**src/rtl/riscv_bus_pkg.sv**
```systemverilog
// riscv_bus_pkg
//   Shared types and default widths for the two-master memory bus arbiter.
//   arb_state_t : per-channel arbitration state (idle / locked to an owner)
//   arb_owner_t : master id (data stage = 0, fetch stage = 1)
package riscv_bus_pkg;

  typedef enum logic {ARB_IDLE, ARB_BUSY} arb_state_t;
  typedef enum logic {OWN_DATA, OWN_FETCH} arb_owner_t;

  localparam int ARB_ADDR_W = 32;
  localparam int ARB_DATA_W = 32;
  localparam int BE_W       = ARB_DATA_W / 8;

endpackage

```
**src/rtl/dualport_bus.sv**
```systemverilog
// dualport_bus
//   Memory port with independent read and write channels.
//   master modport: drives rd/wr request, address, byte enables and write
//   data; receives rd/wr grants and read data (valid one cycle after rd_gnt).
interface dualport_bus #(
  parameter int ADDR_W = 32,
  parameter int DATA_W = 32
);
  localparam int BE_W = DATA_W / 8;

  logic              rd_req;
  logic [ADDR_W-1:0] rd_addr;
  logic [BE_W-1:0]   rd_be;
  logic              rd_gnt;
  logic [DATA_W-1:0] rd_data;

  logic              wr_req;
  logic [ADDR_W-1:0] wr_addr;
  logic [BE_W-1:0]   wr_be;
  logic [DATA_W-1:0] wr_data;
  logic              wr_gnt;

  modport master (
    output rd_req, rd_addr, rd_be,
    input  rd_gnt, rd_data,
    output wr_req, wr_addr, wr_be, wr_data,
    input  wr_gnt
  );

  modport slave (
    input  rd_req, rd_addr, rd_be,
    output rd_gnt, rd_data,
    input  wr_req, wr_addr, wr_be, wr_data,
    output wr_gnt
  );
endinterface

```
**src/rtl/riscv_bus_arb_chan.sv**
```systemverilog
// riscv_bus_arb_chan
//   One arbitration channel (used for both read and write). Picks a winner
//   among two requesters, muxes the winner's payload to memory, forwards the
//   memory grant, and locks onto the owner while memory stalls.
//   Optional feature macro: RISCV_ARB_RR_EN (round-robin tie break via a
//   'last grantee' bit; otherwise master 0 wins every tie).
// Ports:
//   clk, rst     : clock, synchronous active-high reset
//   req, pay     : per-master request and packed payload (addr/be/data)
//   mem_gnt      : grant from memory
//   mem_req      : request toward memory
//   mem_pay      : selected payload, zero when nothing is driven
//   gnt          : per-master grant (combinational from mem_gnt)
//
//   state    | meaning
//   ARB_IDLE | no lock; winner chosen combinationally each cycle
//   ARB_BUSY | locked to owner_q until memory grants or owner drops req
module riscv_bus_arb_chan
  import riscv_bus_pkg::*;
#(
  parameter int PAY_W = 36
) (
  input  logic                  clk,
  input  logic                  rst,
  input  logic [1:0]            req,
  input  logic [1:0][PAY_W-1:0] pay,
  input  logic                  mem_gnt,
  output logic                  mem_req,
  output logic [PAY_W-1:0]      mem_pay,
  output logic [1:0]            gnt
);

  arb_state_t state_q, state_d;
  arb_owner_t owner_q, owner_d;
  logic       win;
  logic       sel;
  logic       active;

`ifdef RISCV_ARB_RR_EN
  logic last_q, last_d;

  // On a tie the master that was not granted most recently wins.
  always_comb begin
    if (req == 2'b11) win = ~last_q;
    else              win = ~req[0];
  end
`else
  always_comb begin
    win = ~req[0];
  end
`endif

  always_comb begin
    state_d = state_q;
    owner_d = owner_q;
    sel     = win;
    active  = 1'b0;
    case (state_q)
      ARB_IDLE: begin
        sel    = win;
        active = |req;
        if (active && !mem_gnt) begin
          state_d = ARB_BUSY;
          owner_d = arb_owner_t'(win);
        end
      end
      ARB_BUSY: begin
        sel    = logic'(owner_q);
        // Owner dropping its request is a protocol violation: release the lock.
        active = req[sel];
        if (!active || mem_gnt) state_d = ARB_IDLE;
      end
      default: state_d = ARB_IDLE;
    endcase

    mem_req  = active;
    mem_pay  = active ? pay[sel] : '0;
    gnt      = '0;
    gnt[sel] = active & mem_gnt;
  end

`ifdef RISCV_ARB_RR_EN
  always_comb begin
    last_d = last_q;
    if (active && mem_gnt) last_d = sel;
  end
`endif

  always_ff @(posedge clk) begin
    if (rst) begin
      state_q <= ARB_IDLE;
      owner_q <= OWN_DATA;
`ifdef RISCV_ARB_RR_EN
      last_q  <= 1'b1;
`endif
    end else begin
      state_q <= state_d;
      owner_q <= owner_d;
`ifdef RISCV_ARB_RR_EN
      last_q  <= last_d;
`endif
    end
  end

endmodule

```
**src/rtl/riscv_bus_arbiter.sv**
```systemverilog
// riscv_bus_arbiter
//   Shares one dualport_bus memory port between the data stage (master 0)
//   and the fetch stage (master 1). Read and write channels arbitrate
//   independently; read data is steered back to the master whose read was
//   granted in the previous cycle.
//   Optional feature macro: RISCV_ARB_RR_EN (round-robin tie break).
// Ports:
//   clk, rst                         : clock, synchronous active-high reset
//   mx_rd_req/addr/be, mx_rd_gnt     : read request channel of master x
//   mx_rd_valid, mx_rd_data          : read return (data is 0 when not valid)
//   mx_wr_req/addr/be/data, mx_wr_gnt: write request channel of master x
//   mem_master                       : memory side bus
module riscv_bus_arbiter
  import riscv_bus_pkg::*;
#(
  parameter int ADDR_W = ARB_ADDR_W,
  parameter int DATA_W = ARB_DATA_W
) (
  input  logic                  clk,
  input  logic                  rst,

  input  logic                  m0_rd_req,
  input  logic [ADDR_W-1:0]     m0_rd_addr,
  input  logic [DATA_W/8-1:0]   m0_rd_be,
  output logic                  m0_rd_gnt,
  output logic                  m0_rd_valid,
  output logic [DATA_W-1:0]     m0_rd_data,
  input  logic                  m0_wr_req,
  input  logic [ADDR_W-1:0]     m0_wr_addr,
  input  logic [DATA_W/8-1:0]   m0_wr_be,
  input  logic [DATA_W-1:0]     m0_wr_data,
  output logic                  m0_wr_gnt,

  input  logic                  m1_rd_req,
  input  logic [ADDR_W-1:0]     m1_rd_addr,
  input  logic [DATA_W/8-1:0]   m1_rd_be,
  output logic                  m1_rd_gnt,
  output logic                  m1_rd_valid,
  output logic [DATA_W-1:0]     m1_rd_data,
  input  logic                  m1_wr_req,
  input  logic [ADDR_W-1:0]     m1_wr_addr,
  input  logic [DATA_W/8-1:0]   m1_wr_be,
  input  logic [DATA_W-1:0]     m1_wr_data,
  output logic                  m1_wr_gnt,

  dualport_bus.master           mem_master
);

  localparam int BW       = DATA_W / 8;
  localparam int RD_PAY_W = ADDR_W + BW;
  localparam int WR_PAY_W = ADDR_W + BW + DATA_W;

  logic [1:0][RD_PAY_W-1:0] rd_pay;
  logic [1:0][WR_PAY_W-1:0] wr_pay;
  logic [RD_PAY_W-1:0]      rd_mem_pay;
  logic [WR_PAY_W-1:0]      wr_mem_pay;
  logic [1:0]               rd_gnt;
  logic [1:0]               wr_gnt;

  assign rd_pay[0] = {m0_rd_addr, m0_rd_be};
  assign rd_pay[1] = {m1_rd_addr, m1_rd_be};
  assign wr_pay[0] = {m0_wr_addr, m0_wr_be, m0_wr_data};
  assign wr_pay[1] = {m1_wr_addr, m1_wr_be, m1_wr_data};

  riscv_bus_arb_chan #(.PAY_W(RD_PAY_W)) u_rd_chan (
    .clk     (clk),
    .rst     (rst),
    .req     ({m1_rd_req, m0_rd_req}),
    .pay     (rd_pay),
    .mem_gnt (mem_master.rd_gnt),
    .mem_req (mem_master.rd_req),
    .mem_pay (rd_mem_pay),
    .gnt     (rd_gnt)
  );

  riscv_bus_arb_chan #(.PAY_W(WR_PAY_W)) u_wr_chan (
    .clk     (clk),
    .rst     (rst),
    .req     ({m1_wr_req, m0_wr_req}),
    .pay     (wr_pay),
    .mem_gnt (mem_master.wr_gnt),
    .mem_req (mem_master.wr_req),
    .mem_pay (wr_mem_pay),
    .gnt     (wr_gnt)
  );

  assign {mem_master.rd_addr, mem_master.rd_be} = rd_mem_pay;
  assign {mem_master.wr_addr, mem_master.wr_be, mem_master.wr_data} = wr_mem_pay;

  assign m0_rd_gnt = rd_gnt[0];
  assign m1_rd_gnt = rd_gnt[1];
  assign m0_wr_gnt = wr_gnt[0];
  assign m1_wr_gnt = wr_gnt[1];

  // Read return: remember who was granted so next cycle's data goes there.
  arb_owner_t ret_owner_q, ret_owner_d;
  logic       ret_pend_q, ret_pend_d;

  always_comb begin
    ret_pend_d  = |rd_gnt;
    ret_owner_d = ret_owner_q;
    if (rd_gnt[1])      ret_owner_d = OWN_FETCH;
    else if (rd_gnt[0]) ret_owner_d = OWN_DATA;
  end

  always_ff @(posedge clk) begin
    if (rst) begin
      ret_pend_q  <= 1'b0;
      ret_owner_q <= OWN_DATA;
    end else begin
      ret_pend_q  <= ret_pend_d;
      ret_owner_q <= ret_owner_d;
    end
  end

  assign m0_rd_valid = ret_pend_q && (ret_owner_q == OWN_DATA);
  assign m1_rd_valid = ret_pend_q && (ret_owner_q == OWN_FETCH);
  assign m0_rd_data  = m0_rd_valid ? mem_master.rd_data : '0;
  assign m1_rd_data  = m1_rd_valid ? mem_master.rd_data : '0;

endmodule

```
**src/flat_wrapper.sv**
```systemverilog
// flat-port wrapper written by rule: the top's interface ports become plain ports
module riscv_bus_arbiter_flat import riscv_bus_pkg::*;
#(
  parameter int ADDR_W = ARB_ADDR_W,
  parameter int DATA_W = ARB_DATA_W
)
  (clk, rst, m0_rd_req, m0_rd_addr, m0_rd_be, m0_rd_gnt, m0_rd_valid, m0_rd_data, m0_wr_req, m0_wr_addr, m0_wr_be, m0_wr_data, m0_wr_gnt, m1_rd_req, m1_rd_addr, m1_rd_be, m1_rd_gnt, m1_rd_valid, m1_rd_data, m1_wr_req, m1_wr_addr, m1_wr_be, m1_wr_data, m1_wr_gnt, mem_master_rd_req, mem_master_rd_addr, mem_master_rd_be, mem_master_rd_gnt, mem_master_rd_data, mem_master_wr_req, mem_master_wr_addr, mem_master_wr_be, mem_master_wr_data, mem_master_wr_gnt);
  dualport_bus #(.ADDR_W(ADDR_W), .DATA_W(DATA_W)) mem_master_i ();
  input  logic clk;
  input  logic rst;
  input  logic m0_rd_req;
  input  logic [ADDR_W-1:0] m0_rd_addr;
  input  logic [DATA_W/8-1:0] m0_rd_be;
  output logic m0_rd_gnt;
  output logic m0_rd_valid;
  output logic [DATA_W-1:0] m0_rd_data;
  input  logic m0_wr_req;
  input  logic [ADDR_W-1:0] m0_wr_addr;
  input  logic [DATA_W/8-1:0] m0_wr_be;
  input  logic [DATA_W-1:0] m0_wr_data;
  output logic m0_wr_gnt;
  input  logic m1_rd_req;
  input  logic [ADDR_W-1:0] m1_rd_addr;
  input  logic [DATA_W/8-1:0] m1_rd_be;
  output logic m1_rd_gnt;
  output logic m1_rd_valid;
  output logic [DATA_W-1:0] m1_rd_data;
  input  logic m1_wr_req;
  input  logic [ADDR_W-1:0] m1_wr_addr;
  input  logic [DATA_W/8-1:0] m1_wr_be;
  input  logic [DATA_W-1:0] m1_wr_data;
  output logic m1_wr_gnt;
  output wire logic [$bits(mem_master_i.rd_req)-1:0] mem_master_rd_req;
  output wire logic [$bits(mem_master_i.rd_addr)-1:0] mem_master_rd_addr;
  output wire logic [$bits(mem_master_i.rd_be)-1:0] mem_master_rd_be;
  input wire logic [$bits(mem_master_i.rd_gnt)-1:0] mem_master_rd_gnt;
  input wire logic [$bits(mem_master_i.rd_data)-1:0] mem_master_rd_data;
  output wire logic [$bits(mem_master_i.wr_req)-1:0] mem_master_wr_req;
  output wire logic [$bits(mem_master_i.wr_addr)-1:0] mem_master_wr_addr;
  output wire logic [$bits(mem_master_i.wr_be)-1:0] mem_master_wr_be;
  output wire logic [$bits(mem_master_i.wr_data)-1:0] mem_master_wr_data;
  input wire logic [$bits(mem_master_i.wr_gnt)-1:0] mem_master_wr_gnt;
  assign mem_master_rd_req = mem_master_i.rd_req;
  assign mem_master_rd_addr = mem_master_i.rd_addr;
  assign mem_master_rd_be = mem_master_i.rd_be;
  assign mem_master_i.rd_gnt = mem_master_rd_gnt;
  assign mem_master_i.rd_data = mem_master_rd_data;
  assign mem_master_wr_req = mem_master_i.wr_req;
  assign mem_master_wr_addr = mem_master_i.wr_addr;
  assign mem_master_wr_be = mem_master_i.wr_be;
  assign mem_master_wr_data = mem_master_i.wr_data;
  assign mem_master_i.wr_gnt = mem_master_wr_gnt;
  riscv_bus_arbiter #(.ADDR_W(ADDR_W), .DATA_W(DATA_W)) u_core (.clk(clk), .rst(rst), .m0_rd_req(m0_rd_req), .m0_rd_addr(m0_rd_addr), .m0_rd_be(m0_rd_be), .m0_rd_gnt(m0_rd_gnt), .m0_rd_valid(m0_rd_valid), .m0_rd_data(m0_rd_data), .m0_wr_req(m0_wr_req), .m0_wr_addr(m0_wr_addr), .m0_wr_be(m0_wr_be), .m0_wr_data(m0_wr_data), .m0_wr_gnt(m0_wr_gnt), .m1_rd_req(m1_rd_req), .m1_rd_addr(m1_rd_addr), .m1_rd_be(m1_rd_be), .m1_rd_gnt(m1_rd_gnt), .m1_rd_valid(m1_rd_valid), .m1_rd_data(m1_rd_data), .m1_wr_req(m1_wr_req), .m1_wr_addr(m1_wr_addr), .m1_wr_be(m1_wr_be), .m1_wr_data(m1_wr_data), .m1_wr_gnt(m1_wr_gnt), .mem_master(mem_master_i));
endmodule
```
**config.mk**
```make
export PLATFORM = asap7
export DESIGN_NAME = riscv_bus_arbiter_flat
export DESIGN_NICKNAME = d
export VERILOG_FILES = /design/src/rtl/riscv_bus_pkg.sv /design/src/rtl/dualport_bus.sv /design/src/rtl/riscv_bus_arb_chan.sv /design/src/rtl/riscv_bus_arbiter.sv /design/src/flat_wrapper.sv
export SDC_FILE = /design/constraint.sdc
export NUM_CORES = 1
export LEC_CHECK = 0
export BUFFER_PORTS_ARGS = -buffer_cell BUFx2_ASAP7_75t_R
export CORE_MARGIN = 2.5
export CORE_UTILIZATION = 45
export CORNER = WC
export DETAILED_ROUTE_END_ITERATION = 7
export PLACE_DENSITY = 0.92
export RECOVER_POWER = 100
export REMOVE_ABC_BUFFERS = 1
export SYNTH_ARGS = -nofsm -noshare
export SYNTH_HDL_FRONTEND = slang
export SYNTH_HIERARCHICAL = 1
export SYNTH_MINIMUM_KEEP_SIZE = 0
export SYNTH_SLANG_ARGS = --single-unit
```
**constraint.sdc**
```tcl
# times in ps, capacitances in fF
create_clock -name clk -period 1050 [get_ports clk]
set_clock_uncertainty 10 [all_clocks]
set_input_delay 105 -clock clk [delete_from_list [all_inputs] [get_ports clk]]
set_output_delay 105 -clock clk [all_outputs]
set_load 5 [all_outputs]
```
==> out/metrics.yaml, run 1 <==
post-place-cells: 1044
drtIter0Drc: 494
initial_core_util_pct: 46.2
cts_setup_buffers: 0
timing.rr.start: "u_core/u_wr_chan/state_q$_SDFF_PP0_"
hold_start: "mem_master_rd_gnt"
synth_warnings: 35
power.density_mw_per_mm2: 1020
synthesis.area_um2: 63.2
cts_max_path_buffers: 2
hold_viol_final: 0
cts_tree: "built"
setup_viol: 0
end_kind: "output port"
rrSetupSlack_ps: 381
min_period_ps: 864
synth_seq_cells: 6
final_cell_mix: "BUFx2, AND3x1, OA211x2"
core-area_um2: 137
via_count: 8397
r2r_end: "u_core/u_wr_chan/state_q$_SDFF_PP0_"
cp-start-kind: "flop"
num-fill-cells: 793
drc: 0
fin_nets: 1211
ant_nets: 0
wl_m3_mm: 1.29
cap_viol_max_count: 0
grt_max_degree: 131
m4RoutedLength_um: 755
wl_m2_um: 856
critical_path_class: "flop to output port"
fin_crit_sh_pct: 82.3
die-area_um2: 284
cts_resized: 0
layout_commonest_cell: "BUFx2"
routed_wl_mm: 3.28
p_leak_nw: 1260
syn_to_final_growth_pct: 39.5
grt_pass1_vias: 7090
fmax_mhz: 1160
gp_congestion: 0.636
path_clk_slew_ps: 19
clk_latency_ps: 65
cts-htree-levels: 1
min_to: "u_core/u_rd_chan/state_q$_SDFF_PP0_"
die_x_um: 16.9
die_h_um: 16.9
cts-buffers-inserted: 3
drv_slew: 380
rsz0062_at_grt: "false"
avgSynthCellArea_um2: 0.100
drive_gt1_share_pct: 62.7
io_buffers: 423
hold_path_class: "primary input to flop"
path_max_fanout: 130
cts_hold_buf: 0
overflow: 0
final_cells: 1048
required_ps: 935
row_count: 43
root_buffer: "BUFx4"
cts.sinks: 6
reg2reg_depth: 3
tns_ps: 0
synthCells: 632
seq_area_frac_synth_pct: 2.77
worst_hold_path.num_cells: 3
firstDrtPassIters: 4
io_pins: 424
worst_pin_slew_ps: 628
track_usage_pct: 12.8
worst_slew_margin_rel_pct: -96.3
crit_arrival_ps: 749
vias_per_cell: 8.01
violations: "max-slew violations"
grt_pass1_wl_mm: 4.52
max-vdd-ir-drop_mv: 0.400
wire_per_inst_um: 3.13
hpwlAfterDp_mm: 2.71
outcome: "finished, violations left"
antenna_cells: 0
ys_types: 22
## critical path: stages, from the launching register on
cell	delay, ps
DFFHQNx1	137
BUFx2	303
AND4x1	133
OR3x1	31
BUFx2	46
## cells in the mapped netlist
cell type	n	area [um^2]
BUFx12f	2	0.525
DFFHQNx1	6	1.75
OA211x2	108	12.6
INVx1	8	0.350
AND3x1	140	12.2
BUFx3	21	1.84
BUFx6f	12	1.75
BUFx2	68	4.96
AND4x1	106	10.8
BUFx4f	2	0.233
NOR2x1	1	0.0875
NOR2x2	3	0.437
OR2x2	2	0.175
AND2x2	8	0.700
INVx4	1	0.0875
INVx2	3	0.175
OA21x2	2	0.204
AO211x2	2	0.467
OR3x1	97	8.49
OR3x2	9	0.919
AO21x1	2	0.175
AND2x4	29	4.23
## per-layer routing
metal  vias to the layer above  global-route usage, %
M6                           4                  0.237
M2                        4051                   20.6
M4                         280                   14.4
M5                           2                   7.35
M7                           -                      0
M1                        3120                      -
M3                         940                   21.6
## registers in the layout, summed over array words and instances, names as in the netlist
| name | cells |
|---|---|
| u_core/ret_pend_q | 1 |
| u_core/u_rd_chan/state_q | 1 |
| u_core/ret_owner_q | 1 |
| u_core/u_rd_chan/owner_q | 1 |
| u_core/u_wr_chan/owner_q | 1 |
| u_core/u_wr_chan/state_q | 1 |
## worst max-delay path by stage
| stage | slack (ps) | from | endpoint |
|---|---|---|---|
| after floorplan | -205 | u_core/u_wr_chan/state_q$_SDFF_PP0_ | mem_master_wr_addr[0] |
| after global placement | 420 | u_core/u_wr_chan/owner_q$_SDFFE_PP0P_ | mem_master_wr_addr[24] |
| after detailed placement | 415 | u_core/u_wr_chan/owner_q$_SDFFE_PP0P_ | mem_master_wr_addr[24] |
| after CTS | 340 | u_core/u_wr_chan/owner_q$_SDFFE_PP0P_ | mem_master_wr_addr[24] |
| after global routing | 172 | u_core/u_wr_chan/state_q$_SDFF_PP0_ | mem_master_wr_req |
| final | 186 | u_core/u_wr_chan/state_q$_SDFF_PP0_ | mem_master_wr_addr[3] |
## metrics by stage
| step | worst slack [ps] | utilization [%] | hold slack (ps) | area, um^2 | total power, mW |
|---|---|---|---|---|---|
| 2_1_floorplan | -205 | - | 107 | 53.9 | 0.0499 |
| 3_3_place_gp | 420 | 64.4 | 143 | 88.0 | 0.0822 |
| 6_report | 186 | 64.5 | 72.0 | 88.2 | 0.0898 |
| 5_1_grt | 172 | 64.5 | 75.1 | 88.2 | 0.0927 |
| 3_5_place_dp | 415 | 64.4 | 144 | 88.0 | 0.0826 |
| 4_1_cts | 340 | 64.7 | 72.1 | 88.4 | 0.0896 |
## report_power, final
part | switching, mW | internal, mW | leakage [nW] | total, mW
combinational | 0.0409 | 0.0333 | 1230 | 0.0754
sequential | 0.00161 | 0.00580 | 18.9 | 0.00744
clock | 0.00217 | 0.00470 | 5.89 | 0.00688
## cells by family after synthesis
group / count (synthesis) / synth area share (%)
AOI/OAI and AO/OA: 114 / 21.3
buffers and inverters: 117 / 15.7
DFF: 6 / 2.77
and+or+nand+nor: 395 / 60.3
## area by class of cell
class	count	area [um^2]	area share, %
inverter	12	0.583	0.661
clock buffer	4	0.379	0.430
timing repair buffer	431	31.4	35.6
sequential	6	1.82	2.07
tap	86	2.51	2.84
multi-input combinational	509	51.5	58.4
Power figures use the tool's default switching activity.
==> run 2, diff against run 1 <==
--- a/config.mk
+++ b/config.mk
@@ -7,10 +7,10 @@
 export LEC_CHECK = 0
 export BUFFER_PORTS_ARGS = -buffer_cell BUFx2_ASAP7_75t_R
 export CORE_MARGIN = 2.5
-export CORE_UTILIZATION = 45
+export CORE_UTILIZATION = 42
 export CORNER = WC
 export DETAILED_ROUTE_END_ITERATION = 7
-export PLACE_DENSITY = 0.92
+export PLACE_DENSITY = 0.87
 export RECOVER_POWER = 100
 export REMOVE_ABC_BUFFERS = 1
 export SYNTH_ARGS = -nofsm -noshare
==> constraint.sdc (replaced) <==
# times in ps, capacitances in fF
create_clock -name clk -period 865 [get_ports clk]
set_clock_uncertainty 10 [all_clocks]
set_input_delay 86.5 -clock clk [delete_from_list [all_inputs] [get_ports clk]]
set_output_delay 86.5 -clock clk [all_outputs]
set_load 5 [all_outputs]
==> out/metrics.yaml, run 2 (synthesis results as in run 1) <==
via_count: 8374
p_leak_nw: 1260
cts-htree-levels: 1
cp_top_family: "simple AND/OR/NAND/NOR gates"
layout_commonest_cell: "BUFx2"
track_usage_pct: 12.5
drv_slew: 106
power.density_mw_per_mm2: 1230
gp_congestion: 0.662
root_buffer: "BUFx4"
cts_hold_buf: 0
postPlaceCellArea_um2: 88.2
io_buffers: 423
die_h_um: 17.3
path_clk_slew_ps: 19
design_area_um2: 88.4
hold_path_class: "primary input to flop"
cts-buffers-inserted: 3
cts.sinks: 6
reg2reg_depth: 4
drc: 0
worst_pin_slew_ps: 497
routed_wl_mm: 3.39
drtIter0Drc: 468
fin_crit_sh_pct: 85.5
cp_slowest_stage_delay_ps: 252
cts_setup_buffers: 0
grt_pass1_vias: 7222
min_period_ps: 740
initial_core_util_pct: 43.6
setup_ws_ps: 125
outcome: "finished, violations left"
ant_nets: 0
worst_slew_margin_rel_pct: -55.2
violations: "max-slew violations"
worst_hold_path.num_cells: 3
row_count: 44
hpwlAfterDp_mm: 2.80
max-vdd-ir-drop_mv: 0.321
cts_resized: 0
core-area_um2: 145
die_x_um: 17.3
critical_path_class: "flop to output port"
required_ps: 769
cp_num_cells: 3
wire_per_inst_um: 3.23
cpMaxStageDelayCell: "NOR2x1"
post-place-ws_ps: 251
overflow: 0
grt_pass1_wl_mm: 4.66
cp-start-kind: "flop"
vias_per_cell: 7.98
io_pins: 424
end_kind: "output port"
critPathBufInv: 1
die-area_um2: 298
clk_latency_ps: 65
rsz0062_at_grt: "false"
final_cell_mix: "BUFx2, AND3x1, OA211x2"
setup_viol: 0
grt_max_degree: 142
crit_chain: "NOR2x1 > AND2x2 > BUFx2"
hold_viol_final: 0
antenna_cells: 0
fin_nets: 1210
crit_arrival_ps: 643
path_max_fanout: 35
drive_gt1_share_pct: 62.7
syn_to_final_growth_pct: 39.9
fmax_mhz: 1350
cap_viol_max_count: 0
firstDrtPassIters: 5
cts_max_path_buffers: 2
num-fill-cells: 847
cts_tree: "built"
run 2: path summary, 6_finish.rpt:
| kind | startpoint | slack [ps] | end |
|---|---|---|---|
| max | u_core/ret_owner_q$_SDFFE_PP0P_ | 125 | m1_rd_data[29] |
| max reg2reg | u_core/u_rd_chan/owner_q$_SDFFE_PP0P_ | 382 | u_core/ret_pend_q$_SDFF_PP0_ |
| min | mem_master_rd_gnt | 55 | u_core/u_rd_chan/state_q$_SDFF_PP0_ |
| min reg2reg | u_core/ret_owner_q$_SDFFE_PP0P_ | 189 | u_core/ret_owner_q$_SDFFE_PP0P_ |
run 2: metal layers:
layer / vias up / GRT usage (%) / wire [um]
M1: 3118 / - / -
M2: 4061 / 20.0 / 903
M3: 921 / 21.1 / 1340
M4: 270 / 13.1 / 737
M5: 2 / 8.55 / 402
M6: 2 / 0.122 / 3
M7: - / 0.171 / 5
run 2: cell type report:
type | count | area [um^2] | area share (%)
well taps | 88 | 2.57 | 2.90
multi-input cells | 509 | 51.5 | 58.2
inverters | 12 | 0.583 | 0.660
clock buffers | 4 | 0.379 | 0.429
flip-flops and latches | 6 | 1.85 | 2.09
repair buffers | 430 | 31.6 | 35.7
run 2: where the power goes:
part	internal, mW	switching (mW)	total (mW)	leakage (nW)
clock network	0.00571	0.00257	0.00829	5.89
logic	0.0404	0.0491	0.0907	1240
registers	0.00709	0.00263	0.00974	20.0
run 2: worst register-to-register path, stage delays in order, from the launching register on:
cell and delay (ps):
DFFHQNx2 180, NOR2x2 138, AO21x1 55, AND3x1 46, OA21x2 38
run 2: through the flow:
step / TNS (ps) / util [%] / std cells / total power, mW / hold slack, ps
floorplan: -25633 / - / 527 / 0.0605 / 88.9
global placement: 0 / 60.8 / 1045 / 0.100 / 125
detailed placement: 0 / 60.8 / 1045 / 0.100 / 127
CTS: 0 / 61.1 / 1049 / 0.109 / 54.5
global route: 0 / 61.0 / 1049 / 0.112 / 57.7
finish: 0 / 61.0 / 1049 / 0.109 / 54.6
==> run 3, diff against run 2 <==
--- a/config.mk
+++ b/config.mk
@@ -7,10 +7,11 @@
 export LEC_CHECK = 0
 export BUFFER_PORTS_ARGS = -buffer_cell BUFx2_ASAP7_75t_R
 export CORE_MARGIN = 2.5
-export CORE_UTILIZATION = 42
+export CORE_UTILIZATION = 45
 export CORNER = WC
 export DETAILED_ROUTE_END_ITERATION = 7
-export PLACE_DENSITY = 0.87
+export HOLD_SLACK_MARGIN = 6.0
+export PLACE_DENSITY = 0.92
 export RECOVER_POWER = 100
 export REMOVE_ABC_BUFFERS = 1
 export SYNTH_ARGS = -nofsm -noshare
==> constraint.sdc (replaced) <==
# times in ps, capacitances in fF
create_clock -name clk -period 930 [get_ports clk]
set_clock_uncertainty 10 [all_clocks]
set_input_delay 93 -clock clk [delete_from_list [all_inputs] [get_ports clk]]
set_output_delay 93 -clock clk [all_outputs]
set_load 5 [all_outputs]
==> out/metrics.yaml, run 3 (synthesis results as in run 1) <==
vias_per_cell: 8.05
root_buffer: "BUFx4"
outcome: "finished, violations left"
seq_area_um2: 1.85
die-area_um2: 284
core-area_um2: 137
rsz0062_at_grt: "false"
cts-buffers-inserted: 3
ant_nets: 0
cts-htree-levels: 1
cts.sinks: 6
cts_tree: "built"
max-vdd-ir-drop_mv: 0.428
worst_pin_slew_ps: 496
initial_core_util_pct: 46.2
post-place-ws_ps: 343
track_usage_pct: 12.5
crit_chain: "NOR2x1 > BUFx3 > AND3x1 > OR3x1 > BUFx2"
worst_slew_margin_rel_pct: -55.1
cpMaxStageDelayCell: "NOR2x1"
antenna_cells: 0
tns_ps: 0
power.density_mw_per_mm2: 1140
gp_congestion: 0.625
io_buffers: 423
critical_path_class: "flop to output port"
hold_path_class: "primary input to flop"
via_count: 8431
drtIter0Drc: 549
cp-start-kind: "flop"
grt_pass1_wl_mm: 4.43
cp_slowest_stage_delay_ps: 216
grt_pass1_vias: 6884
firstDrtPassIters: 4
die_h_um: 16.9
fin_crit_sh_pct: 83.9
layout_commonest_cell: "BUFx2"
crit_arrival_ps: 677
required_ps: 827
end_kind: "output port"
final_cell_mix: "BUFx2, AND3x1, OA211x2"
finalPower_mw: 0.101
fmax_mhz: 1280
cts_setup_buffers: 0
row_count: 43
drc: 0
hold_viol_final: 0
min_period_ps: 780
cap_viol_max_count: 0
setup_viol: 0
io_pins: 424
fin_nets: 1210
drive_gt1_share_pct: 62.6
p_leak_nw: 1260
cts_max_path_buffers: 2
die_x_um: 16.9
drv_slew: 244
setup_ws_ps: 150
syn_to_final_growth_pct: 39.5
whs_ps: 60.6
cts_hold_buf: 0
overflow: 0
hpwlAfterDp_mm: 2.70
routed_wl_mm: 3.25
cts_resized: 0
path_clk_slew_ps: 19
clk_latency_ps: 65
wire_per_inst_um: 3.10
num-fill-cells: 797
violations: "max-slew violations"
multi_input_comb_area_um2: 51.4
path_max_fanout: 43
fin_util_pct: 64.5
grt_max_degree: 139
[run 3: cell count changes in the layout (fill, tap and decap cells not counted)]
cell / previous run / this run
INVx2: 1 / 2
NOR2x1: 2 / 4
BUFx6f: 2 / 0
BUFx3: 2 / 1
BUFx2: 426 / 427
BUFx5: 0 / 2
INVx1: 10 / 9
NOR2x2: 2 / 0
[run 3: path summary, 6_finish.rpt]
| check | startpoint | end | slack, ps | cells after the start |
|---|---|---|---|---|
| worst min-delay path | mem_master_rd_gnt | u_core/u_rd_chan/state_q$_SDFF_PP0_ | 61 | 3 |
| worst min register to register | u_core/u_wr_chan/state_q$_SDFF_PP0_ | u_core/u_wr_chan/state_q$_SDFF_PP0_ | 146 | 2 |
| worst max-delay path | u_core/u_wr_chan/owner_q$_SDFFE_PP0P_ | mem_master_wr_addr[14] | 150 | 5 |
| worst max register to register | u_core/u_rd_chan/owner_q$_SDFFE_PP0P_ | u_core/ret_owner_q$_SDFFE_PP0P_ | 341 | 4 |
[run 3: worst max-delay path, delay by kind of cell, from the launching register on]
| family | cells | cell delay [ps] |
|---|---|---|
| and+or+nand+nor | 3 | 292 |
| DFF | 1 | 138 |
| buffers and inverters | 2 | 169 |
[run 3: cell type report]
| class | count | area share (%) |
|---|---|---|
| clock buffer | 4 | 0.430 |
| timing repair buffer | 430 | 35.7 |
| multi-input combinational | 509 | 58.3 |
| sequential | 6 | 2.10 |
| tap | 86 | 2.84 |
| inverter | 12 | 0.678 |
[run 3: report_power, final]
part           leakage (nW)  switching [mW]  total (mW)  internal, mW
clock                  5.89         0.00238     0.00770       0.00531
sequential             20.0         0.00210     0.00872       0.00660
combinational          1230          0.0457      0.0844        0.0375
[run 3: through the flow]
| step | area [um^2] | std cells |
|---|---|---|
| 2_1_floorplan | 53.9 | 527 |
| 3_3_place_gp | 88.0 | 1043 |
| 3_5_place_dp | 88.0 | 1043 |
| 4_1_cts | 88.4 | 1047 |
| 5_1_grt | 88.2 | 1047 |
| 6_report | 88.2 | 1047 |
[run 3: metal layers]
layer / GRT usage [%] / routed length (um)
M3: 21.0 / 1280
M7: 0 / 0
M4: 13.3 / 727
M6: 0 / 0
M5: 6.83 / 341
M2: 21.4 / 892
